==> src/rtl/top_pkg.sv <==
// Shared types and helpers for the attention datapath: chunk sizing, bank state
// encoding and the module-slice extractor used on the wide producer bus.
package top_pkg;

    localparam int TOP_CHUNK_SIZE = 1;
    localparam int TOP_BLOCK_SIZE = 32;
    localparam int MAX_BUS_W      = 4096;

    typedef enum logic [1:0] {
        EMPTY    = 2'd0,
        FILLING  = 2'd1,
        FULL     = 2'd2,
        DRAINING = 2'd3
    } bank_state_e;

    // Slice idx counts from the MSB end; callers zero-extend the bus to
    // MAX_BUS_W and truncate the result back to mod_w bits.
    function automatic logic [MAX_BUS_W-1:0] extract_module(
        input logic [MAX_BUS_W-1:0] bus,
        input int                   idx,
        input int                   mod_w,
        input int                   total
    );
        logic [MAX_BUS_W-1:0] mask;
        mask = {MAX_BUS_W{1'b1}} >> (MAX_BUS_W - mod_w);
        return (bus >> ((total - 1 - idx) * mod_w)) & mask;
    endfunction

endpackage

==> src/rtl/pp_bank_ram.sv <==
// One bank of the ping-pong buffer: simple dual-port RAM, registered read,
// written behaviourally so a vendor macro can be dropped in.
module pp_bank_ram #(
    parameter  int DEPTH = 32,
    parameter  int WIDTH = 32,
    localparam int AW    = $clog2(DEPTH)
) (
    input  logic             clk,
    input  logic             i_we,
    input  logic [AW-1:0]    i_waddr,
    input  logic [WIDTH-1:0] i_wdata,
    input  logic             i_re,
    input  logic [AW-1:0]    i_raddr,
    output logic [WIDTH-1:0] o_rdata
);

    logic [WIDTH-1:0] r_mem [DEPTH];

    always_ff @(posedge clk) begin
        if (i_we) r_mem[i_waddr] <= i_wdata;
        if (i_re) o_rdata <= r_mem[i_raddr];
    end

endmodule

==> src/rtl/ping_pong_buffer_ctrl.sv <==
// Two-bank ping-pong buffer: fills one bank from a selected producer slice while
// the other is drained READ_PASSES times through a 2-entry output skid.
module ping_pong_buffer_ctrl
    import top_pkg::*;
#(
    parameter  int WIDTH         = 16,
    parameter  int NUM_CORES_A   = 2,
    parameter  int NUM_CORES_B   = 1,
    parameter  int TOTAL_MODULES = 4,
    parameter  int DEPTH         = 32,
    parameter  int READ_PASSES   = 2,
    localparam int MODULE_WIDTH  = WIDTH * TOP_CHUNK_SIZE * NUM_CORES_A * NUM_CORES_B,
    localparam int IN_WIDTH      = MODULE_WIDTH * TOTAL_MODULES,
    localparam int ADDR_WIDTH    = $clog2(DEPTH),
    localparam int SEL_W         = (TOTAL_MODULES > 1) ? $clog2(TOTAL_MODULES) : 1,
    localparam int PASS_W        = $clog2(READ_PASSES + 1)
) (
    input  logic                    clk,
    input  logic                    rst_n,
    input  logic                    clear,
    input  logic [SEL_W-1:0]        slicing_idx,
    input  logic                    in_valid,
    output logic                    in_ready,
    input  logic [IN_WIDTH-1:0]     in_data,
    output logic                    out_valid,
    input  logic                    out_ready,
    output logic [MODULE_WIDTH-1:0] out_data,
    output logic                    out_last,
    output logic [PASS_W-1:0]       out_pass,
    output logic [1:0]              bank_full
);

    typedef struct packed {
        logic [MODULE_WIDTH-1:0] data;
        logic [PASS_W-1:0]       pass;
        logic                    last;
    } skid_t;

    bank_state_e             r_st [2];
    bank_state_e             w_st_nxt [2];
    logic                    r_wr_bank;
    logic                    r_iss_bank;
    logic                    r_rd_bank;
    logic [ADDR_WIDTH-1:0]   r_wr_addr;
    logic [ADDR_WIDTH-1:0]   r_rd_addr;
    logic [PASS_W-1:0]       r_pass;

    logic                    r_rd_vld;
    logic                    r_rd_last;
    logic                    r_rd_sel;
    logic [PASS_W-1:0]       r_rd_pass;

    skid_t                   r_sk0;
    skid_t                   r_sk1;
    logic [1:0]              r_sk_cnt;
    skid_t                   w_sk_in;

    logic [MAX_BUS_W-1:0]    w_bus_ext;
    logic [MODULE_WIDTH-1:0] w_wdata;
    logic [1:0][MODULE_WIDTH-1:0] w_ram_q;

    logic w_idx_ok;
    logic w_wr_fire;
    logic w_wr_en;
    logic w_wr_end;
    logic w_pop;
    logic w_release;
    logic w_room;
    logic w_rd_en;
    logic w_rd_wrap;
    logic w_rd_final;

    // ---------------- write side ----------------
    assign in_ready  = !clear && (r_st[r_wr_bank] == EMPTY || r_st[r_wr_bank] == FILLING);
    assign w_idx_ok  = int'(slicing_idx) < TOTAL_MODULES;
    assign w_wr_fire = in_valid && in_ready;
    assign w_wr_en   = w_wr_fire && w_idx_ok;
    assign w_wr_end  = w_wr_en && (r_wr_addr == ADDR_WIDTH'(DEPTH - 1));

    assign w_bus_ext = MAX_BUS_W'(in_data);
    assign w_wdata   = MODULE_WIDTH'(extract_module(w_bus_ext, int'(slicing_idx),
                                                    MODULE_WIDTH, TOTAL_MODULES));

    // ---------------- read side ----------------
    // Issue pointer runs ahead of the release pointer so the next bank starts
    // streaming while the tail of the previous one is still in the skid.
    assign out_valid  = (r_sk_cnt != 2'd0);
    assign w_pop      = out_valid && out_ready;
    assign w_release  = w_pop && r_sk0.last;
    assign w_room     = ({1'b0, r_sk_cnt} + 3'(r_rd_vld)) <= (3'd1 + 3'(w_pop));
    assign w_rd_en    = !clear && w_room &&
                        (r_st[r_iss_bank] == FULL || r_st[r_iss_bank] == DRAINING);
    assign w_rd_wrap  = (r_rd_addr == ADDR_WIDTH'(DEPTH - 1));
    assign w_rd_final = w_rd_wrap && (r_pass == PASS_W'(READ_PASSES - 1));

    // Write, issue and release always target different banks, so the three
    // updates never collide on one entry.
    always_comb begin
        w_st_nxt = r_st;
        if (w_wr_en)
            w_st_nxt[r_wr_bank] = w_wr_end ? FULL : FILLING;
        if (w_rd_en && r_st[r_iss_bank] == FULL)
            w_st_nxt[r_iss_bank] = DRAINING;
        if (w_release)
            w_st_nxt[r_rd_bank] = EMPTY;
    end

    always_ff @(posedge clk or negedge rst_n) begin
        if (!rst_n) begin
            r_st[0]    <= EMPTY;
            r_st[1]    <= EMPTY;
            r_wr_bank  <= 1'b0;
            r_iss_bank <= 1'b0;
            r_rd_bank  <= 1'b0;
            r_wr_addr  <= '0;
            r_rd_addr  <= '0;
            r_pass     <= '0;
            r_rd_vld   <= 1'b0;
            r_rd_last  <= 1'b0;
            r_rd_sel   <= 1'b0;
            r_rd_pass  <= '0;
        end else if (clear) begin
            r_st[0]    <= EMPTY;
            r_st[1]    <= EMPTY;
            r_wr_bank  <= 1'b0;
            r_iss_bank <= 1'b0;
            r_rd_bank  <= 1'b0;
            r_wr_addr  <= '0;
            r_rd_addr  <= '0;
            r_pass     <= '0;
            r_rd_vld   <= 1'b0;
            r_rd_last  <= 1'b0;
            r_rd_sel   <= 1'b0;
            r_rd_pass  <= '0;
        end else begin
            r_st <= w_st_nxt;
            if (w_wr_en) begin
                if (w_wr_end) begin
                    r_wr_addr <= '0;
                    r_wr_bank <= ~r_wr_bank;
                end else begin
                    r_wr_addr <= r_wr_addr + ADDR_WIDTH'(1);
                end
            end
            if (w_rd_en) begin
                if (w_rd_wrap) begin
                    r_rd_addr <= '0;
                    if (w_rd_final) begin
                        r_pass     <= '0;
                        r_iss_bank <= ~r_iss_bank;
                    end else begin
                        r_pass <= r_pass + PASS_W'(1);
                    end
                end else begin
                    r_rd_addr <= r_rd_addr + ADDR_WIDTH'(1);
                end
            end
            if (w_release) r_rd_bank <= ~r_rd_bank;
            r_rd_vld  <= w_rd_en;
            r_rd_last <= w_rd_en && w_rd_final;
            r_rd_pass <= r_pass;
            r_rd_sel  <= r_iss_bank;
        end
    end

    // ---------------- output skid ----------------
    assign w_sk_in = {w_ram_q[r_rd_sel], r_rd_pass, r_rd_last};

    always_ff @(posedge clk or negedge rst_n) begin
        if (!rst_n) begin
            r_sk0    <= '0;
            r_sk1    <= '0;
            r_sk_cnt <= 2'd0;
        end else if (clear) begin
            r_sk0    <= '0;
            r_sk1    <= '0;
            r_sk_cnt <= 2'd0;
        end else begin
            case ({r_rd_vld, w_pop})
                2'b10: begin
                    if (r_sk_cnt == 2'd0) r_sk0 <= w_sk_in;
                    else                  r_sk1 <= w_sk_in;
                    r_sk_cnt <= r_sk_cnt + 2'd1;
                end
                2'b01: begin
                    r_sk0    <= r_sk1;
                    r_sk_cnt <= r_sk_cnt - 2'd1;
                end
                2'b11: begin
                    if (r_sk_cnt == 2'd1) begin
                        r_sk0 <= w_sk_in;
                    end else begin
                        r_sk0 <= r_sk1;
                        r_sk1 <= w_sk_in;
                    end
                end
                default: ;
            endcase
        end
    end

    assign out_data = r_sk0.data;
    assign out_pass = r_sk0.pass;
    assign out_last = r_sk0.last;

    // ---------------- banks ----------------
    for (genvar b = 0; b < 2; b++) begin : g_bank
        pp_bank_ram #(
            .DEPTH (DEPTH),
            .WIDTH (MODULE_WIDTH)
        ) u_ram (
            .clk     (clk),
            .i_we    (w_wr_en && (r_wr_bank == 1'(b))),
            .i_waddr (r_wr_addr),
            .i_wdata (w_wdata),
            .i_re    (w_rd_en && (r_iss_bank == 1'(b))),
            .i_raddr (r_rd_addr),
            .o_rdata (w_ram_q[b])
        );
        assign bank_full[b] = (r_st[b] == FULL) || (r_st[b] == DRAINING);
    end

    a_idx_range: assert property (@(posedge clk) disable iff (!rst_n)
        (in_valid && in_ready) |-> w_idx_ok);

    a_out_hold: assert property (@(posedge clk) disable iff (!rst_n || clear)
        (out_valid && !out_ready) |=> $stable({out_data, out_pass, out_last}));

endmodule

==> config.mk <==
export PLATFORM = asap7
export DESIGN_NAME = ping_pong_buffer_ctrl
export DESIGN_NICKNAME = d
export VERILOG_FILES = /design/src/rtl/top_pkg.sv /design/src/rtl/pp_bank_ram.sv /design/src/rtl/ping_pong_buffer_ctrl.sv
export SDC_FILE = /design/constraint.sdc
export NUM_CORES = 2
export LEC_CHECK = 0
export BUFFER_PORTS_ARGS = -buffer_cell BUFx2_ASAP7_75t_R
export CORE_MARGIN = 0.5
export CORE_UTILIZATION = 45
export CORNER = WC
export DETAILED_ROUTE_END_ITERATION = 16
export PLACE_DENSITY = 0.65
export SETUP_SLACK_MARGIN = 20.0
export SLEW_MARGIN = 20
export SYNTH_ARGS = -nofsm -noshare
export SYNTH_HDL_FRONTEND = slang
export SYNTH_SLANG_ARGS = --single-unit
==> constraint.sdc <==
# times in ps, capacitances in fF
create_clock -name clk -period 640 [get_ports clk]
set_input_delay 32 -clock clk [delete_from_list [all_inputs] [get_ports clk]]
set_output_delay 32 -clock clk [all_outputs]
set_load 3 [all_outputs]
After elaboration in Yosys (flattened, before gate mapping):

Memory sizes are Yosys's and may differ from the RTL's. A register that Yosys moved wholly into a read port is not among the register bits.
Cells that the tools add are included.

* register bits: 96
* bits in writable memories: 2048
* output and inout port bits: 39
* word-level logic and storage cells: 160
* memories kept: 2

* add/sub/neg operators: 8
* magnitude comparators: 8
* equality and inequality tests: 17
* shift-type cells: 1
* mux-type cells: 57
* bitwise gates (word level): 9
* reduce and logical (&&, ||, !) cells: 39

Memory list
* g_bank[0].u_ram.r_mem: depth 32, bits a word 32, read ports 1, clocked after Yosys merged registers in 1, wr ports 1, RTL line pp_bank_ram.sv:17 `logic [WIDTH-1:0] r_mem [DEPTH];`
* g_bank[1].u_ram.r_mem: depth 32, bits a word 32, read ports 1, clocked after Yosys merged registers in 1, wr ports 1, RTL line pp_bank_ram.sv:17

Operators by type and width (count)
* two-way mux 35 bit: 6
* >> shifter 128 x 32 -> 32 bit: 1
* case mux 35 bit (3 select lines): 1
* case mux 35 bit (2 select lines): 1
* two-way mux 32 bit: 2
* two-way mux 2 bit: 16
* two-way mux 5 bit: 6
* logical AND 1 bit: 17
* equality test 2 bit, second input constant: 8
* two-way mux 1 bit: 16
* two-way mux 4 bit: 4
* nonzero test 2 bit: 7
* adder 5 x 1 -> 5 bit, second input constant: 2
* equality test 5 bit, second input constant: 2
* inequality test 3 bit, second input constant: 3
* equality test 2 x 1 -> 1 bit, second input constant: 4
* demux 2 bit (select 1 bit): 3
* >= comparator 2 bit, second input constant: 3
* less-than comparator 2 x 1 -> 1 bit, second input constant: 3
* inverter 1 -> 2 bit: 3
* AND reduction 2 bit: 3
* AND reduction 3 bit: 2
* nonzero test 3 bit: 2
* adder 2 x 1 -> 2 bit, second input constant: 2
* other kinds (16): 22

Depth between registers and ports, before layout:

* depth in word-level cells: 17
* depth in mapped cells: 10
* mapped depth without buffers: 6

By module:

A second synthesis with hierarchy kept.

* cells, all modules: 11561
* area, all modules: 1468.381 um^2

Modules (own cells, without submodules)
* pp_bank_ram at g_bank[1].u_ram: times used 1, cells each 5343, area an instance 683.160 um^2, seq. area each 307.930 um^2
* pp_bank_ram at g_bank[0].u_ram: times used 1, cells each 5324, area an instance 680.769 um^2, seq. area each 307.930 um^2
* ping_pong_buffer_ctrl: times used 1, cells each 894, area an instance 104.451 um^2, seq. area each 35.634 um^2

Worst setup path after synthesis:

Ideal clock, no wire load.

* path type: register to register
* start: register r_rd_addr[0]
* end: register r_iss_bank
* library setup time: 33.9 ps
* arrival: 446.9 ps
* data required time: 606.1 ps
* slack: 159.2 ps
* stages on the path, launching flop included: 9
* period minus slack after synthesis: 480.8 ps
* path through: DFFASRHQNx1 BUFx12f BUFx12f BUFx3 BUFx3 OR5x1 NOR2x1 AND5x1 AO21x2

* word-level cells in the longest chain between the ends: 4
* elaborated cells on any way between the ends: 5

Ends and longest elaborated chain
* from (decl): RTL line ping_pong_buffer_ctrl.sv:45 `logic [ADDR_WIDTH-1:0] r_rd_addr;`
* from (signal assigned): RTL line ping_pong_buffer_ctrl.sv:155 `r_rd_addr <= r_rd_addr + ADDR_WIDTH'(1);`
* equality test 5 bit (*): RTL line ping_pong_buffer_ctrl.sv:93 `assign w_rd_wrap = (r_rd_addr == ADDR_WIDTH'(DEPTH - 1));`
* logical AND 1 bit: RTL line ping_pong_buffer_ctrl.sv:94 `assign w_rd_final = w_rd_wrap && (r_pass == PASS_W'(READ_PASSES - 1));`
* nonzero test 2 bit (no line)
* AND reduction 3 bit (no line) (*)
* to (signal assigned): RTL line ping_pong_buffer_ctrl.sv:150 `r_iss_bank <= ~r_iss_bank;`
* to (decl): RTL line ping_pong_buffer_ctrl.sv:42 `logic r_iss_bank;`

Mark *: on every way between the ends. The rest lies on a longest branch, timed or not.
A chain may end at the register's enable or synchronous reset.

==> results_dict.tcl <==
set metrics [dict create \
    synth-xor-area-share_pct 0.0645 \
    htreeDepth 3 \
    syn_inst 11519 \
    clock_path_buffers 3 \
    drt_first_pass_iters 5 \
    post-dp-hpwl_um 24700 \
    leakage_nw 20900 \
    hp-class "primary input to flop" \
    synthTopCellsByArea "DFFHQNx1, AO21x1, NOR2x1" \
    core_area_mm2 0.00331 \
    dr_wl_m3_um 18200 \
    rows 213 \
    run_status "finished clean" \
    rsz0062_at_grt "true" \
    diodes 0 \
    setup_viol 0 \
    path_buf_inv 2 \
    vias 102826 \
    synth.largest_area_cell "DFFHQNx1" \
    final_nets 11435 \
    worstMarginPinSlew_ps 246 \
    die_x_um 58.6 \
    synth_adder_area_share_pct 0 \
    cp.arrival_ps 751 \
    period_share_pct 96.2 \
    dr_wl_m4_um 4660 \
    clkSinkCount 2206 \
    wl_per_cell_um 3.20 \
    grt-ovfl-total 0 \
    cts_buffers 116 \
    clock-skew-final_ps 20.4 \
    drive_gt1_share_pct 22.9 \
    synth_warnings 1 \
    syn_area_mm2 0.00149 \
    min_period_ps 616 \
    first_global_vias 89052 \
    ys_ff_latch 2206 \
    die_y_um 58.6 \
    slowest_stage "DFFASRHQNx1" \
    portBuffers 173 \
    cts_root_buffer "BUFx16f" \
    crit_chain "INVx6 -> AND2x4 -> BUFx6f -> OA211x2 -> OR4x1 -> AND4x1 -> OR3x1" \
    cp_data_required_time_ps 775 \
    cp-end-kind "flop" \
    start_util_pct 45.1 \
    gpl.final_weighted_congestion 0.586 \
    synth_comb_area_leader "compound AO/OA/AOI/OAI gates" \
    hold_viol_final 0 \
    grt_max_degree 72 \
    path_clk_slew_ps 26 \
    ir_drop_mv 2.91 \
    synth_simple_gate_area_share_pct 23.3 \
    crit_fanout 35 \
    cap_violations 0 \
    syn_avg_cell_area_um2 0.129 \
    ys_types 38 \
    synth_compound_area_share_pct 24.6 \
    synth_top_cell_area_share_pct 41.3 \
    fmax_ghz 1.62 \
    maxSlewViolCount 0 \
    critPathTopFamily "simple AND/OR/NAND/NOR gates" \
    critPathMaxStageDelay_ps 126 \
    routed.top_layer "M6" \
    worstSkewPairLatency_ps 155 \
    critPathKind "flop to flop" \
    cts_tree "done" \
    m2_length_um 14800 \
    io_pins 174 \
    grt_pass1_wl_um 55100 \
    power.density_mw_per_mm2 4380 \
    fin_tns_setup_ps 0 \
    max_slew_margin_pct 23.2 \
    drt_iter0_drc 2382 \
    routed_via_density 8.54 \
    ys_seq_area_share_pct 43.7 \
    wirelength_um 38500 \
    ant_nets 0 \
    track_usage_pct 13.0 \
    utilization_pct 47.0 \
    syn_to_final_growth_pct 4.28 \
    design.die.area_mm2 0.00343 \
    drc_errors 0 \
    critPathLaunchType "flop" \
]
## final timing paths
kind,start,to,slack (ps),cells after the start
setup / recovery,r_rd_addr[2],g_bank[1].u_ram.o_rdata[0],24,7
hold / removal,in_data[74],g_bank[0].u_ram.r_mem[25][10],28,6
setup reg to reg,r_rd_addr[2],g_bank[1].u_ram.o_rdata[0],24,7
hold reg to reg,out_data[7],out_data[7],83,1
max in group asynchronous,rst_n,r_sk1[15],473,8
min in group asynchronous,rst_n,out_data[17],38,7
## layout by cell type (no fill, tap or decap), types with 41 or more instances in the layout
master       netlist  layout
AO21x1          2291    2291
DFFHQNx1        2112    2112
NOR2x1          2059    2059
OA211x2          828     828
INVx1            624     620
NAND2x1          608     608
BUFx2            798     406
AND2x2           368     367
OR2x2            299     299
AOI211x1         259     259
OR4x1            246     246
BUFx6f            36     152
OR3x1            137     137
AND4x1           127     127
BUFx24             0     123
BUFx3            261     122
OA21x2           101     101
DFFASRHQNx1       94      94
TIEHIx1            1      94
BUFx5              4      74
AND3x1            51      51
OAI21x1           41      41
## state kept, by name (all words and copies together), names as in the netlist
name,count
r_wr_addr,5
r_wr_bank,1
r_rd_bank,1
out_last,1
r_iss_bank,1
r_pass,2
r_rd_vld,1
g_bank.u_ram.r_mem,2048
out_data,32
g_bank.u_ram.o_rdata,64
r_sk_cnt,2
r_rd_sel,1
out_pass,2
r_st,2
r_sk1,35
r_rd_pass,2
r_rd_last,1
r_rd_addr,5
## power by group
group / leakage, nW / switching [W] / internal, W
registers: 7230 / 0.0000821 / 0.00334
logic: 12200 / 0.000260 / 0.000240
clock network: 1420 / 0.00114 / 0.00172
## worst register-to-register path, delay by kind of cell, from the launching register on
family	cells	stage delay, ps
AND/OR/NAND/NOR	4	247
flip-flops	1	126
AO/OA/AOI/OAI	1	120
buffers and inverters	2	106
## cells by family (layout without fill, tap and decap cells)
family / count (synthesis) / after routing
AO/OA/AOI/OAI: 3594 / 3594
XOR/XNOR: 6 / 6
buffers and inverters: 1801 / 1588
flip-flops: 2206 / 2206
other: 1 / 94
AND/OR/NAND/NOR: 3911 / 3911
## stage by stage
step                      hold WS [ps]  instance area (um^2)  std cells  worst slack, ps  power, W
after floorplan                   3.75                  1500      11612              159   0.00393
after global placement            77.0                  1480      11774             29.0   0.00403
after detailed placement          76.5                  1480      11774             33.0   0.00403
after CTS                        0.510                  1550      12030             21.6   0.00681
after global routing              21.1                  1550      12040             19.2   0.00693
final                             27.5                  1550      12040             24.1   0.00680
## routing by layer
metal	vias up	track usage, %
M1	37987	-
M2	57641	32.1
M3	6692	26.2
M4	504	3.27
M5	2	1.80
M6	0	0
M7	-	0
## Yosys cell counts
| master | instances |
|---|---|
| OR4x1 | 246 |
| AO211x2 | 1 |
| AND5x1 | 5 |
| XNOR2x2 | 6 |
| AND4x1 | 127 |
| AOI221x1 | 2 |
| BUFx3 | 261 |
| AOI211x1 | 259 |
| OR3x1 | 137 |
| OA211x2 | 828 |
| AND2x2 | 368 |
| AND3x1 | 51 |
| INVx2 | 2 |
| AND4x2 | 2 |
| NOR2x1 | 2059 |
| BUFx6f | 36 |
| NOR2x2 | 2 |
| DFFHQNx1 | 2112 |
| OA33x2 | 5 |
| BUFx12f | 9 |
| DFFASRHQNx1 | 94 |
| INVx1 | 624 |
| AND3x2 | 4 |
| OAI21x1 | 41 |
| AOI21x1 | 34 |
| BUFx2 | 798 |
| TIEHIx1 | 1 |
| NAND2x1 | 608 |
| AO21x1 | 2291 |
| AND2x4 | 1 |
| BUFx5 | 4 |
| OR5x1 | 2 |
| INVx4 | 1 |
| BUFx4f | 66 |
| OAI22x1 | 3 |
| OA21x2 | 101 |
| AO21x2 | 29 |
| OR2x2 | 299 |
## cell type report
cell class,count,area (um^2)
Fill cell,15416,1750
Multi-Input combinational cell,7511,715
Sequential cell,2206,651
Timing Repair Buffer,744,71.5
Clock buffer,185,62.2
Inverter,627,28.1
Tap cell,641,18.7
Tie cell,94,4.11
Clock inverter,32,3.50
## what timing repair did
action,CTS,global route
hold endpoints to repair,116,0
setup buffers,0,7
hold buffers,39,0
endpoints found under the setup margin,3,9
Power figures use the tool's default switching activity.
